File: src/rtl/alu_pkg.sv
// rtl/alu_pkg.sv - shared ALU op encodings
package alu_pkg;

    localparam int ALUOP_W = 4;

    localparam logic [ALUOP_W-1:0] ALU_NOP = 4'h0;
    localparam logic [ALUOP_W-1:0] ALU_ADD = 4'h1;
    localparam logic [ALUOP_W-1:0] ALU_SUB = 4'h2;
    localparam logic [ALUOP_W-1:0] ALU_AND = 4'h3;
    localparam logic [ALUOP_W-1:0] ALU_OR  = 4'h4;

endpackage

File: src/rtl/id_ex_stage_pkg.sv
// rtl/id_ex_stage_pkg.sv - shared pipeline constants and forwarding helpers
package id_ex_stage_pkg;

    localparam int XLEN  = 32;
    localparam int REG_W = 5;

    typedef logic [REG_W-1:0] reg_idx_t;
    typedef logic [XLEN-1:0]  xword_t;
    typedef logic [1:0]       fwd_sel_t;

    localparam fwd_sel_t FWD_RF  = 2'd0;
    localparam fwd_sel_t FWD_MEM = 2'd1;
    localparam fwd_sel_t FWD_WB  = 2'd2;

    // x0 is hardwired, so a producer targeting it never matches
    function automatic logic fwd_hit(input logic we, input reg_idx_t rd, input reg_idx_t rs);
        return we && (rd == rs) && (rs != '0);
    endfunction

endpackage

File: src/rtl/id_ex_stage_fwd_mux.sv
// rtl/id_ex_stage_fwd_mux.sv - per-source operand forwarding mux
module fwd_mux
    import id_ex_stage_pkg::*;
(
    input  logic [REG_W-1:0] rs,
    input  logic [XLEN-1:0]  rf_data,
    input  logic [REG_W-1:0] mem_rd,
    input  logic             mem_reg_write,
    input  logic [XLEN-1:0]  mem_result,
    input  logic [REG_W-1:0] wb_rd,
    input  logic             wb_reg_write,
    input  logic [XLEN-1:0]  wb_result,
    output logic [XLEN-1:0]  operand
);

    fwd_sel_t sel;

    always_comb begin
        sel = FWD_RF;
        if (fwd_hit(mem_reg_write, mem_rd, rs)) begin
            sel = FWD_MEM;
        end else if (fwd_hit(wb_reg_write, wb_rd, rs)) begin
            sel = FWD_WB;
        end
    end

    always_comb begin
        case (sel)
            FWD_MEM: operand = mem_result;
            FWD_WB:  operand = wb_result;
            default: operand = rf_data;
        endcase
    end

endmodule

File: src/rtl/id_ex_stage.sv
// rtl/id_ex_stage.sv - ID/EX pipeline register with forwarding, load-use stall and flush
module id_ex_stage
    import alu_pkg::*;
    import id_ex_stage_pkg::*;
(
    input  logic               clk,
    input  logic               rst,
    input  logic               flush,
    input  logic               id_valid,
    output logic               id_ready,
    input  logic [ALUOP_W-1:0] id_aluop,
    input  logic [REG_W-1:0]   id_rs1,
    input  logic [REG_W-1:0]   id_rs2,
    input  logic [REG_W-1:0]   id_rd,
    input  logic [XLEN-1:0]    id_rs1_data,
    input  logic [XLEN-1:0]    id_rs2_data,
    input  logic [XLEN-1:0]    id_imm,
    input  logic               id_use_imm,
    input  logic               id_reg_write,
    input  logic               id_mem_read,
    input  logic [REG_W-1:0]   mem_rd,
    input  logic [REG_W-1:0]   wb_rd,
    input  logic               mem_reg_write,
    input  logic               wb_reg_write,
    input  logic [XLEN-1:0]    mem_result,
    input  logic [XLEN-1:0]    wb_result,
    input  logic               ex_ready,
    output logic               ex_valid,
    output logic [ALUOP_W-1:0] ex_aluop,
    output logic [XLEN-1:0]    alu_data1,
    output logic [XLEN-1:0]    alu_data2,
    output logic [REG_W-1:0]   ex_rd,
    output logic               ex_reg_write,
    output logic               ex_mem_read,
    output logic               load_use_stall
);

    localparam logic [0:0] ST_EMPTY = 1'b0;
    localparam logic [0:0] ST_FULL  = 1'b1;

    logic [0:0]       state;
    logic [REG_W-1:0] held_rs1;
    logic [REG_W-1:0] held_rs2;
    logic             held_use_imm;
    logic [XLEN-1:0]  fwd_rs1;
    logic [XLEN-1:0]  fwd_rs2;
    logic             capture;

    assign ex_valid = (state == ST_FULL);

    assign load_use_stall = id_valid && ex_valid && ex_mem_read && (ex_rd != '0) &&
                            ((ex_rd == id_rs1) || ((ex_rd == id_rs2) && !id_use_imm));

    assign id_ready = (!ex_valid || ex_ready) && !load_use_stall && !flush;
    assign capture  = id_valid && id_ready;

    fwd_mux u_fwd_rs1 (
        .rs            (id_rs1),
        .rf_data       (id_rs1_data),
        .mem_rd        (mem_rd),
        .mem_reg_write (mem_reg_write),
        .mem_result    (mem_result),
        .wb_rd         (wb_rd),
        .wb_reg_write  (wb_reg_write),
        .wb_result     (wb_result),
        .operand       (fwd_rs1)
    );

    fwd_mux u_fwd_rs2 (
        .rs            (id_rs2),
        .rf_data       (id_rs2_data),
        .mem_rd        (mem_rd),
        .mem_reg_write (mem_reg_write),
        .mem_result    (mem_result),
        .wb_rd         (wb_rd),
        .wb_reg_write  (wb_reg_write),
        .wb_result     (wb_result),
        .operand       (fwd_rs2)
    );

    always_ff @(posedge clk) begin
        if (rst) begin
            state        <= ST_EMPTY;
            ex_aluop     <= ALU_NOP;
            alu_data1    <= '0;
            alu_data2    <= '0;
            ex_rd        <= '0;
            ex_reg_write <= 1'b0;
            ex_mem_read  <= 1'b0;
            held_rs1     <= '0;
            held_rs2     <= '0;
            held_use_imm <= 1'b0;
        end else if (flush) begin
            state        <= ST_EMPTY;
            ex_aluop     <= ALU_NOP;
            ex_reg_write <= 1'b0;
            ex_mem_read  <= 1'b0;
        end else if (capture) begin
            state        <= ST_FULL;
            ex_aluop     <= id_aluop;
            alu_data1    <= fwd_rs1;
            alu_data2    <= id_use_imm ? id_imm : fwd_rs2;
            ex_rd        <= id_rd;
            ex_reg_write <= id_reg_write;
            ex_mem_read  <= id_mem_read;
            held_rs1     <= id_rs1;
            held_rs2     <= id_rs2;
            held_use_imm <= id_use_imm;
        end else if (ex_valid && !ex_ready) begin
            // a producer may retire while we wait; pick its result up so the operand is not stale
            if (fwd_hit(wb_reg_write, wb_rd, held_rs1)) begin
                alu_data1 <= wb_result;
            end
            if (!held_use_imm && fwd_hit(wb_reg_write, wb_rd, held_rs2)) begin
                alu_data2 <= wb_result;
            end
        end else if (ex_valid) begin
            // drain with nothing captured, which also forms the load-use bubble
            state        <= ST_EMPTY;
            ex_aluop     <= ALU_NOP;
            ex_reg_write <= 1'b0;
            ex_mem_read  <= 1'b0;
        end
    end

endmodule

File: config.mk
export PLATFORM = ihp-sg13g2
export DESIGN_NAME = id_ex_stage
export DESIGN_NICKNAME = d
export VERILOG_FILES = /design/src/rtl/alu_pkg.sv /design/src/rtl/id_ex_stage_pkg.sv /design/src/rtl/id_ex_stage_fwd_mux.sv /design/src/rtl/id_ex_stage.sv
export SDC_FILE = /design/constraint.sdc
export NUM_CORES = 1
export LEC_CHECK = 0
export ABC_CLOCK_PERIOD_IN_PS = 1500
export BUFFER_PORTS_ARGS = -buffer_cell sg13g2_buf_4
export CORE_MARGIN = 24
export CORE_UTILIZATION = 45
export CTS_CLUSTER_SIZE = 4
export DETAILED_ROUTE_END_ITERATION = 16
export GPL_TIMING_DRIVEN = 0
export PLACE_DENSITY = 0.73
export SETUP_SLACK_MARGIN = 0.4
export SLEW_MARGIN = 20
export SYNTH_ARGS = -nofsm -noshare
export SYNTH_HDL_FRONTEND = slang
export SYNTH_HIERARCHICAL = 1
export SYNTH_SLANG_ARGS = --single-unit
File: constraint.sdc
create_clock -name clk -period 1.5 [get_ports clk]
set_clock_uncertainty 0.05 [all_clocks]
set_input_delay 0.3 -clock clk [delete_from_list [all_inputs] [get_ports clk]]
set_output_delay 0.3 -clock clk [all_outputs]
set_load 0.01 [all_outputs]
# [Word level (Yosys, flattened, before mapping)]
# Index checks and enable logic that the tools add are counted.
[word_totals] register_bits=87 inputBits=199 output_inout_bits=78 word_cells=90
[classes] eq_ne=13 mux=22 n_bitwise=1 n_reduce_logical=44
[op_table] operator="2-to-1 mux 32 bit" n=7
[op_table] operator="one-hot mux 32 bit (2 select lines)" n=2
[op_table] operator="== test 5 bit" n=8
[op_table] operator="nonzero test 5 bit" n=5
[op_table] operator="logical AND 1 bit" n=22
[op_table] operator="2-to-1 mux 4 bit" n=3
[op_table] operator="2-to-1 mux 2 bit" n=4
[op_table] operator="nonzero test 2 bit" n=4
[op_table] operator="zero test 1 bit" n=6
[op_table] operator="2-to-1 mux 1 bit" n=6
[op_table] operator="AND reduction 3 bit" n=2
[op_table] operator="== test 2 x 1 -> 1 bit (second input constant)" n=2
[op_table] operator="== test 2 bit (second input constant)" n=2
[op_table] operator="AND reduction 2 bit" n=2
[op_table] operator="logical OR 1 bit" n=2
[op_table] operator="inequality test 2 bit (second input constant)" n=1
[op_table] operator="OR reduction 2 bit" n=1
[op_table] operator="inverter 1 bit" n=1

# [Logic depth before layout (Yosys ltp)]
# Gate-level depths: netlist of run 1.
[logic_depth] depth_word=10 depth_mapped=10 mapped_depth_nobuf=7

# [Cells and area by module]
# The synthesis of run 1 kept the hierarchy.
[modules_own_cells] mod="id_ex_stage" n_inst=1 cells_each=528 area_per_inst_um2=9964.6 seq_area_each_um2=4262.0
[modules_own_cells] mod="fwd_mux" n_inst=2 cells_each=279 area_per_inst_um2=2628.5 seq_area_each_um2=0.0

# [Worst setup path before layout of run 1]
# No wires, ideal clock.
[synth_path] path_type="in2reg" start="in id_rs2[0]" end="reg alu_data2[1]" setup_ns=0.119 arrival_ns=1.404 required_ns=1.331 slack_ns=-0.073 cell_stages=8 n_path_buf=1 cell_sequence="xor2_1 nor4_2 buf_8 a21o_1 a22oi_1 mux2_1 mux2_1 a21o_1"
[synth_via] word_cells_on_any_way=25 cone_classes="eq/ne (5); mux (5); reduce/logical (15)"
[synth_rtl] element="start, declared" line_no="id_ex_stage.sv:13" text="input logic [REG_W-1:0] id_rs2,"
[synth_rtl] element="== test 5 bit" line_no="id_ex_stage_pkg.sv:17" text="return we && (rd == rs) && (rs != '0);"
[synth_rtl] element="logical AND 1 bit (2 in a row)" line_no="id_ex_stage_pkg.sv:17"
[synth_rtl] element="2-to-1 mux 2 bit" line_no="id_ex_stage_fwd_mux.sv:22" text="end else if (fwd_hit(wb_reg_write, wb_rd, rs)) begin"
[synth_rtl] element="2-to-1 mux 2 bit *" line_no="id_ex_stage_fwd_mux.sv:20" text="if (fwd_hit(mem_reg_write, mem_rd, rs)) begin"
[synth_rtl] element="== test 2 bit / == test 2 x 1 -> 1 bit (equally long branches)" line_no="id_ex_stage_fwd_mux.sv:28" text="case (sel)"
[synth_rtl] element="one-hot mux 32 bit (2 select lines) *" line_no="id_ex_stage_fwd_mux.sv:28"
[synth_rtl] element="via fwd_rs2[1]" line_no="id_ex_stage.sv:46" text="logic [XLEN-1:0] fwd_rs2;"
[synth_rtl] element="2-to-1 mux 32 bit *" line_no="id_ex_stage.sv:102" text="alu_data2 <= id_use_imm ? id_imm : fwd_rs2;"
[synth_rtl] element="2-to-1 mux 32 bit *" line_no="id_ex_stage.sv:98" text="end else if (capture) begin"
[synth_rtl] element="end signal, assigned" line_no="id_ex_stage.sv:102"
[synth_rtl] element="end signal, assigned" line_no="id_ex_stage.sv:115" text="alu_data2 <= wb_result;"
[synth_rtl] element="end, declared" line_no="id_ex_stage.sv:31" text="output logic [XLEN-1:0] alu_data2,"
# Mark *: on every way through the listed nets, which the timed path passes. The rest lies on a longest branch.
# A chain may end at the register's enable or synchronous reset.

# [Worst setup path in the final report of run 1]
[layout_path] start="reg ex_rd[1]" end="reg alu_data2[8]"
[layout_via] elab_chain_len=10 word_cells_on_any_way=15 cone_classes="eq/ne (2); mux (1); reduce/logical (12)"
[layout_lines] element="start, declared" line_no="id_ex_stage.sv:32" text="output logic [REG_W-1:0] ex_rd,"
[layout_lines] element="start signal, assigned" line_no="id_ex_stage.sv:103" text="ex_rd <= id_rd;"
[layout_lines] element="== test 5 bit" line_no="id_ex_stage.sv:52" text="((ex_rd == id_rs1) || ((ex_rd == id_rs2) && !id_use_imm));"
[layout_lines] element="logical AND 1 bit" line_no="id_ex_stage.sv:52"
[layout_lines] element="logical OR 1 bit" line_no="id_ex_stage.sv:52"
[layout_lines] element="logical AND 1 bit *" line_no="id_ex_stage.sv:51" text="assign load_use_stall = id_valid && ex_valid && ex_mem_read && (ex_rd != '0) &&"
[layout_lines] element="zero test 1 bit *" line_no="id_ex_stage.sv:54" text="assign id_ready = (!ex_valid || ex_ready) && !load_use_stall && !flush;"
[layout_lines] element="logical AND 1 bit * (2 in a row)" line_no="id_ex_stage.sv:54"
[layout_lines] element="logical AND 1 bit *" line_no="id_ex_stage.sv:55" text="assign capture = id_valid && id_ready;"
[layout_lines] element="nonzero test 2 bit (no line)"
[layout_lines] element="AND reduction 3 bit (no line)"
# Every way passes the cells marked *; elsewhere a longest branch is shown, timed or not.

==> flow_summary.toml, run 1 <==
[timing]
fin_ws_ps = -209.2
grt_setup_unrepaired = "true"
tightest_slew_ps = 309.0
slew_violations = 0
post-route-period-util = 1.139
period_needed_ps = 1709
fmax_mhz = 585.1
finalSetupViolCount = 88
drv_fanout = 1
finalHoldViolations = 0
whs_ps = 128.6
slew_headroom = 0.8768
tns_ps = -13390

[critical_path]
crit_path_top_delay_cell = "dfrbpq_2"
endpoint = "alu_data2[8]"
worst_path_most_repeated_cell = "buf_16"
cp-start-kind = "flop"
path_buf_inv = 5
setup.worst_path.start = "ex_rd[1]"
r2r_cells = 11
arrival_ps = 1840
cp-end-kind = "flop"
ff2ff_setup_slack_ps = -210
cp_max_fo = 8
cp.required_ps = 1640
cp_cell_sequence = "xor2_1 -> nor4_2 -> a22oi_1 -> o21ai_1 -> buf_8 -> buf_16 -> buf_16 -> buf_16 -> buf_16 -> mux2_1 -> a21o_1"
path_delay_family = "buffers and inverters"
reg2reg_from = "ex_rd[1]"
path_depth = 11
timing.rr.end = "alu_data2[8]"
worstSetupPathType = "reg -> reg"
cp_slowest_stage_delay_ps = 200

[placement]
dp_hpwl_mm = 43.65
gp_congestion = 0.5925
dpl_cell_area_sq_mm = 0.02069
port_buffers = 273

[die]
die_w_um = 231.9
rows = 48
tapCellCount = 0
core_area_sq_mm = 0.03336
io_pins = 277
start_util = 0.4565
chipHeight_um = 231.9
die_area_sq_mm = 0.05380

[route]
antenna_left = 0
route.vias.total = 10170
viasPerCell = 6.213
first_pass_iters = 5
drt-total-wl_mm = 54.66
drc = 0
wl_metal3_mm = 23.88
post_drt_wl_per_cell_um = 33.39
drtIter0Drc = 795
route.metal4.wl_mm = 4.564
wl_metal2_mm = 26.08

[yosys]
synth_most_common_cell = "inv_1"
avgSynthCellArea_sq_um = 14.02
synth_ff_type = "dfrbpq_1"
synthCells = 1086
yosysTopAreaCellShare = 0.2800
synth_seq_area_share = 0.2800
yosysTopAreaCell = "dfrbpq_1"
syn_area_sq_mm = 0.01523
yosys_warnings = 5
yosysUniqueCellTypes = 35
netlist_top_cells_area = "dfrbpq_1, mux2_1, a22oi_1"
ys_ff_latch = 87
ys_top_cells_by_count = "inv_1, a22oi_1, mux2_1"

[power]
pwr-share-comb = 0.261
power.internal_mw = 6.047
irDropWorstVdd_mv = 5.548
p_switching_mw = 1.774
p_per_area_mw_per_mm2 = 331.8
pwr-share-clk = 0.310
p_sw_frac = 0.2268
pwr-share-seq = 0.428
p_leak_nw = 831.0

[hold_path]
holdPathStages = 3
hp-class = "in -> reg"

[clock_network]
cts_num_sinks = 87
clock-root-buffer = "buf_8"
clk_path_buf_depth = 2
cts_tree = "done"
clk_pin_slew_ps = 30
cts_max_level = 4
clock_latency_ps = 300
cts_buffers = 17

[final_layout]
nNetsFinal = 1829
syn2layout_area_growth_pct = 54.83
drive_gt1_frac = 0.2859
diodes = 0
utilization = 0.7068
fin_area_sq_mm = 0.02357
nFillCells = 1613

[outcome]
violations = "max-fanout violations, negative setup slack"
status = "finished, violations left"

[grt]
grtUsageTotal = 0.1296
grt_pass1_wl_mm = 78.21
grt_antenna_before_repair = 0
grt_max_degree = 17
grt_overflow = 0
grt_pass1_vias = 10190

[job]
maxCapViolations = 0
## worst min path at each step
stage                start          end  slack [ps]
2_1_floorplan  ex_aluop[0]  ex_aluop[0]         250
3_3_place_gp   ex_aluop[0]  ex_aluop[0]         240
3_5_place_dp   ex_aluop[1]  ex_aluop[1]         250
4_1_cts        id_aluop[1]  ex_aluop[1]         100
5_1_grt        id_aluop[1]  ex_aluop[1]         100
6_report       id_aluop[0]  ex_aluop[0]         130
## cell type report
cell class,instances,area (sq um),area share
multi-input cells,685,8410,0.3567
repair buffers,439,6535,0.2772
flip-flops and latches,87,4271,0.1812
plain buffers,112,1822,0.07727
inverters,201,1107,0.04695
clock buffers,17,749.3,0.03179
tie cells,87,631.4,0.02678
clock inverters,9,48.99,0.002078
## kinds of logic (layout without fill, tap and decap cells)
family	Yosys count	in the layout	share of synthesized area
AO/OA/AOI/OAI	274	274	0.2145
XOR/XNOR	34	34	0.03242
buffers and inverters	313	778	0.1690
flip-flops	87	87	0.2800
multiplexers	112	112	0.1335
other	1	87	0.0004768
AND/OR/NAND/NOR	265	265	0.1701
## power groups by stage
| stage | clock network, mW | logic (mW) | registers (mW) |
|---|---|---|---|
| global route | 2.54 | 2.17 | 3.36 |
| CTS | 2.46 | 1.95 | 3.35 |
| detailed placement | 0 | 1.73 | 3.38 |
| floorplan | 0 | 0.894 | 3.38 |
| finish | 2.43 | 2.04 | 3.35 |
| global placement | 0 | 1.62 | 3.37 |
## sequential cells by signal (all words and copies together) (netlist names)
name and flops:
alu_data1 32, alu_data2 32, ex_aluop 4, ex_mem_read 1, ex_rd 5, ex_reg_write 1
ex_valid 1, held_rs1 5, held_rs2 5, held_use_imm 1
## worst register-to-register path: stages, from the launching register on
cell and delay (ps):
dfrbpq_2 200, xor2_1 110, nor4_2 150, a22oi_1 130
o21ai_1 180, buf_8 150, buf_16 90, buf_16 80
buf_16 80, buf_16 70, mux2_1 180, a21o_1 120
## per-layer routing
layer   track usage  share of wire  vias up
Metal1            -              -     4871
Metal4      0.01367          0.083       20
Metal5            0         0.0026        -
Metal2       0.3135           0.48     4663
Metal3       0.2042           0.44      616
## placed cells by master (no fill, tap or decap), types with 5 or more instances in the layout
cell,instances
buf_4,296
inv_1,209
a22oi_1,129
buf_1,125
mux2_1,111
a21o_1,96
tiehi,87
dfrbpq_1,82
nand2_1,71
nor4_1,64
buf_16,52
buf_2,48
buf_8,47
nor2_1,38
a221oi_1,36
and3_1,32
xor2_1,27
nand3_1,13
nor2b_1,13
nor4_2,9
a21oi_1,8
xnor2_1,7
or2_1,6
dfrbpq_2,5
## stage by stage
stage / worst slack [ps] / instances / total power, mW
global route: -253.3 / 1637 / 8.070
CTS: -182.0 / 1627 / 7.760
detailed placement: -1007 / 1543 / 5.104
finish: -209.2 / 1637 / 7.822
global placement: -500.9 / 1445 / 4.995
floorplan: -70.39 / 1172 / 4.278
## repair_timing
item                                    CTS  global route
resized for setup                       155            31
pin swaps                                59            21
endpoints found under the setup margin   89            91
hold endpoints to repair                  0             0
hold buffers                              0             0
setup buffers                            58            10
(Power assumes the default switching activity.)
==> run 2: changes to the inputs <==
--- a/config.mk
+++ b/config.mk
@@ -5,14 +5,15 @@
 export SDC_FILE = /design/constraint.sdc
 export NUM_CORES = 1
 export LEC_CHECK = 0
-export ABC_CLOCK_PERIOD_IN_PS = 1500
+export ABC_CLOCK_PERIOD_IN_PS = 2200
 export BUFFER_PORTS_ARGS = -buffer_cell sg13g2_buf_4
 export CORE_MARGIN = 24
 export CORE_UTILIZATION = 45
 export CTS_CLUSTER_SIZE = 4
 export DETAILED_ROUTE_END_ITERATION = 16
 export GPL_TIMING_DRIVEN = 0
-export PLACE_DENSITY = 0.73
+export PLACE_DENSITY = 0.7
+export RECOVER_POWER = 100
 export SETUP_SLACK_MARGIN = 0.4
 export SLEW_MARGIN = 20
 export SYNTH_ARGS = -nofsm -noshare
==> constraint.sdc (replaced) <==
create_clock -name clk -period 2.2 [get_ports clk]
set_clock_uncertainty 0.05 [all_clocks]
set_input_delay 0.44 -clock clk [delete_from_list [all_inputs] [get_ports clk]]
set_output_delay 0.44 -clock clk [all_outputs]
set_load 0.01 [all_outputs]
==> flow_summary.toml, run 2 (synthesis results as in run 1) <==
[outcome]
status = "finished, violations left"
violations = "max-fanout violations"

[timing]
finalSetupViolCount = 0
period_needed_ps = 1893
tns_ps = 0
post-route-period-util = 0.8605
finalHoldViolations = 0
fmax_mhz = 528.3
slew_headroom = 0.8775
grt_setup_unrepaired = "true"
fin_ws_ps = 307.0
tightest_slew_ps = 307.2
slew_violations = 0
drv_fanout = 1

[placement]
port_buffers = 273
gp_congestion = 0.5776
dp_slack_ps = -558.1
dp_hpwl_mm = 42.83
placedCellCount = 1543
dpl_cell_area_sq_mm = 0.02052

[final_layout]
final_common_cell = "buf_4"
largestRegisters = "alu_data1 (32), alu_data2 (32)"
layout_common_cells = "buf_4, inv_1, buf_1"
nNetsFinal = 1806
diodes = 0
final_cell_count_no_fill = 1614
nFillCells = 1793
drive_gt1_frac = 0.2131
fin_area_sq_mm = 0.02172
syn2layout_area_growth_pct = 42.64

[power]
power_mw = 5.194
p_per_area_mw_per_mm2 = 239.1
irDropWorstVdd_mv = 10.99
p_leak_nw = 883.9

[clock_network]
clock_latency_ps = 300
cts_num_sinks = 87
clk_path_buf_depth = 2
cts_buffers = 17
cts_tree = "done"
cts_hold_buf = 0
clock-root-buffer = "buf_8"
cts_max_level = 4
clk_pin_slew_ps = 30

[critical_path]
cp_cell_sequence = "xor2_1 -> nor4_1 -> a22oi_1 -> o21ai_1 -> buf_8 -> buf_1 -> buf_8 -> buf_1 -> buf_1 -> and3_1 -> a21o_1"
cp-end-kind = "flop"
path_buf_inv = 5
cp_slowest_stage_delay_ps = 220
arrival_ps = 2030
crit_path_top_delay_cell = "dfrbpq_1"
worstSetupPathType = "reg -> reg"
cp-start-kind = "flop"
cp.required_ps = 2340
cp_max_fo = 8
worst_path_most_repeated_cell = "buf_1"
path_delay_family = "buffers and inverters"

[grt]
grt_overflow = 0
grt_pass1_vias = 9745
grt_pass1_wl_mm = 75.61
grtUsageTotal = 0.1263
grt_max_degree = 17
grt_antenna_before_repair = 0

[die]
chipHeight_um = 231.9
core_area_sq_mm = 0.03336
start_util = 0.4565
die_area_sq_mm = 0.05380
rows = 48
io_pins = 277
die_w_um = 231.9
tapCellCount = 0

[route]
first_pass_iters = 4
drt-total-wl_mm = 52.41
post_drt_wl_per_cell_um = 32.47
drtIter0Drc = 837
route.vias.total = 9885
drc = 0
viasPerCell = 6.125
antenna_left = 0

[job]
maxCapViolations = 0

[hold_path]
hp-class = "reg -> reg"
[run 2: cell types whose count changed in the layout (fill, tap and decap cells not counted), moves of 11 or more]
cell / before / now
buf_1: 125 / 195
buf_4: 296 / 227
buf_16: 52 / 19
dlygate4sd2_1: 0 / 23
buf_2: 48 / 37
[run 2: cell type report]
type	count	area, sq um	share of cell area
clock inverters	9	48.99	0.002256
multi-input cells	685	8388	0.3862
flip-flops and latches	87	4264	0.1963
tie cells	87	631.4	0.02907
inverters	201	1107	0.05096
clock buffers	17	749.3	0.03450
plain buffers	112	1417	0.06525
repair buffers	416	5113	0.2354
[run 2: what timing repair did]
| item | in CTS | in global routing |
|---|---|---|
| setup buffers | 27 | 18 |
| resized for setup | 45 | 66 |
| cloned | 0 | 0 |
| pin swaps | 18 | 16 |
| setup endpoints to repair | 88 | 81 |
[run 2: layer usage]
metal	track usage	routed length [um]
Metal5	0	76
Metal4	0.01142	3841
Metal3	0.2008	23410
Metal2	0.3049	25080
[run 2: final timing paths]
check | startpoint | end | slack (ps) | cells after the start
min | ex_aluop[3] | ex_aluop[3] | 260 | 2
min reg2reg | ex_aluop[3] | ex_aluop[3] | 260 | 2
max | ex_rd[2] | alu_data2[28] | 310 | 11
max reg2reg | ex_rd[2] | alu_data2[28] | 310 | 11
[run 2: stage by stage]
stage                       util  hold slack [ps]
after floorplan                -            256.5
after global placement    0.5940            244.0
after global routing      0.6511            242.7
final                     0.6511            257.8
after CTS                 0.6527            243.9
after detailed placement  0.6153            252.6
[run 2: power by group]
part / total (mW) / internal [mW] / switching [mW]
registers: 2.28 / 2.25 / 0.0299
logic: 1.23 / 0.634 / 0.591
clock network: 1.69 / 1.10 / 0.588
[run 2: worst reg2reg max path, stage by stage, from the launching register on]
cell and delay, ps:
dfrbpq_1 220, xor2_1 110, nor4_1 180, a22oi_1 140, o21ai_1 160, buf_8 130
buf_1 140, buf_8 140, buf_1 100, buf_1 180, and3_1 170, a21o_1 70
==> run 3: changes to the inputs <==
--- a/config.mk
+++ b/config.mk
@@ -5,6 +5,7 @@
 export SDC_FILE = /design/constraint.sdc
 export NUM_CORES = 1
 export LEC_CHECK = 0
+export ABC_AREA = 1
 export ABC_CLOCK_PERIOD_IN_PS = 2200
 export BUFFER_PORTS_ARGS = -buffer_cell sg13g2_buf_4
 export CORE_MARGIN = 24
==> flow_summary.toml, run 3 <==
[timing]
fin_ws_ps = 345.1
tightest_slew_ps = 279.2
period_needed_ps = 1855
finalHoldViolations = 0
slew_violations = 0
finalSetupViolCount = 0
fmax_mhz = 539.1
tns_ps = 0
slew_headroom = 0.8887
drv_fanout = 1
post-route-period-util = 0.8431
grt_setup_unrepaired = "true"

[power]
irDropWorstVdd_mv = 7.820
p_per_area_mw_per_mm2 = 233.8
p_leak_nw = 804.1

[critical_path]
path_delay_family = "simple AND/OR/NAND/NOR gates"
crit_path_top_delay_cell = "dfrbpq_1"
reg2reg_from = "ex_rd[0]"
cp_max_fo = 8
arrival_ps = 1970
cp.required_ps = 2310
ff2ff_setup_slack_ps = 350
worst_path_most_repeated_cell = "nand2_1"
cp_slowest_stage_delay_ps = 250
path_buf_inv = 4
worstSetupPathType = "reg -> reg"
cp-start-kind = "flop"
timing.rr.end = "alu_data1[22]"
cp-end-kind = "flop"
r2r_cells = 15
cp_cell_sequence = "xor2_1 -> nor2_1 -> nand3_1 -> nand2_1 -> nand2_1 -> nand3_1 -> buf_8 -> nand2_1 -> nand3_1 -> buf_1 -> buf_8 -> buf_2 -> nand2_1 -> nand2_1 -> nor2b_1"

[final_layout]
final_cell_count_no_fill = 1700
syn2layout_area_growth_pct = 40.05
utilization = 0.6499
diodes = 0
nNetsFinal = 1892
layout_common_cells = "nand2_1, buf_4, nand3_1"
largestRegisters = "alu_data1 (32), alu_data2 (32)"
drive_gt1_frac = 0.2306
final_common_cell = "nand2_1"

[outcome]
status = "finished, violations left"
violations = "max-fanout violations"

[yosys]
yosysUniqueCellTypes = 27
synth_comb_area_leader = "simple AND/OR/NAND/NOR gates"
synth_seq_area_share = 0.2950
yosys_warnings = 5
ys_ff_latch = 87
synthMuxAreaShare = 0
syn_area_sq_mm = 0.01445
ys_top_cells_by_count = "nand2_1, nand3_1, nor2b_1"
synth-simple-area-share = 0.4835
synth_ff_type = "dfrbpq_1"
netlist_top_cells_area = "dfrbpq_1, nand2_1, nand3_1"
yosysTopAreaCell = "dfrbpq_1"
synth_most_common_cell = "nand2_1"
synth-compound-area-share = 0.05062
synth-xor-area-share = 0.02411
yosysTopAreaCellShare = 0.2950
avgSynthCellArea_sq_um = 11.75
synthCells = 1229

[route]
wl_metal3_mm = 24.06
drtIter0Drc = 527
route.vias.total = 9342
first_pass_iters = 4
post_drt_wl_per_cell_um = 29.72
wl_metal2_mm = 23.88
drt-total-wl_mm = 50.52
route.metal4.wl_mm = 2.565
drc = 0
antenna_left = 0
viasPerCell = 5.495

[job]
maxCapViolations = 0

[placement]
dp_hpwl_mm = 42.19
placedCellCount = 1665
port_buffers = 275
gp_congestion = 0.5939
dp_slack_ps = -210.3

[clock_network]
cts_buffers = 17
cts_tree = "done"
cts_hold_buf = 0
clock-root-buffer = "buf_8"
clock_latency_ps = 300
cts_max_level = 4
cts_num_sinks = 87
clk_pin_slew_ps = 30
clk_path_buf_depth = 2

[die]
core_area_sq_mm = 0.03113
rows = 46
chipHeight_um = 227.2
tapCellCount = 0
io_pins = 277
die_area_sq_mm = 0.05161
start_util = 0.4640
die_w_um = 227.2

[hold_path]
hp-class = "in -> reg"
holdPathStages = 2
holdPathEnd = "ex_valid"
min-delay-start = "rst"

[grt]
grtUsageTotal = 0.1283
grt.busiest_layer = "Metal2"
grt_pass1_vias = 9373
grt_antenna_before_repair = 0
grt_pass1_wl_mm = 72.24
use_metal4 = 0.007136
grt_overflow = 0
use_metal2 = 0.2926
grt_max_degree = 17
metal3_usage = 0.2208
-- run 3: cells by family after synthesis --
group                  count (synthesis)
other                                  1
buffers and inverters                190
flip-flops                            87
XOR/XNOR                              24
AO/OA/AOI/OAI                         80
AND/OR/NAND/NOR                      847
-- run 3: per-stage QoR --
| stage | cell area [sq um] | hold slack [ps] | power [mW] |
|---|---|---|---|
| 2_1_floorplan | 15070 | 234.9 | 2.647 |
| 5_1_grt | 20230 | 198.1 | 4.887 |
| 3_5_place_dp | 19610 | 246.5 | 3.069 |
| 6_report | 20230 | 222.4 | 4.731 |
| 4_1_cts | 20530 | 203.4 | 4.751 |
| 3_3_place_gp | 19060 | 243.9 | 3.033 |
-- run 3: power by group --
group	total [mW]	internal [mW]	switching, mW
Clock	1.68	1.10	0.573
Combinational	0.830	0.420	0.411
Sequential	2.23	2.21	0.0194
-- run 3: timing repair --
| action | 4_1_cts | 5_1_grt |
|---|---|---|
| setup buffers | 4 | 5 |
| pin swaps | 2 | 4 |
| endpoints found under the setup margin | 75 | 82 |
| gates resized for setup | 23 | 57 |
-- run 3: worst max path at each step --
stage / cells past startpoint / endpoint / startpoint / slack (ps)
CTS: 17 / alu_data2[3] / id_rs2[1] / 400
global route: 16 / alu_data1[22] / ex_rd[4] / 150
detailed placement: 15 / alu_data1[13] / id_rs1[4] / -210
finish: 15 / alu_data1[22] / ex_rd[0] / 350
floorplan: 15 / alu_data2[17] / id_use_imm / 670
global placement: 15 / alu_data2[18] / id_rs2[0] / 270
-- run 3: area by class of cell --
cell class / count / area (sq um)
clock inverters: 9 / 48.99
repair buffers: 359 / 4400
plain buffers: 78 / 1417
fillers: 1814 / 10900
flip-flops and latches: 87 / 4262
clock buffers: 17 / 749.3
inverters: 112 / 653.2
tie cells: 87 / 631.4
multi-input cells: 951 / 8070
-- run 3: layer usage --
metal	vias to the layer above	part of all wire
Metal2	4245	0.47
Metal5	-	0.00032
Metal3	331	0.48
Metal4	7	0.051
Metal1	4759	-
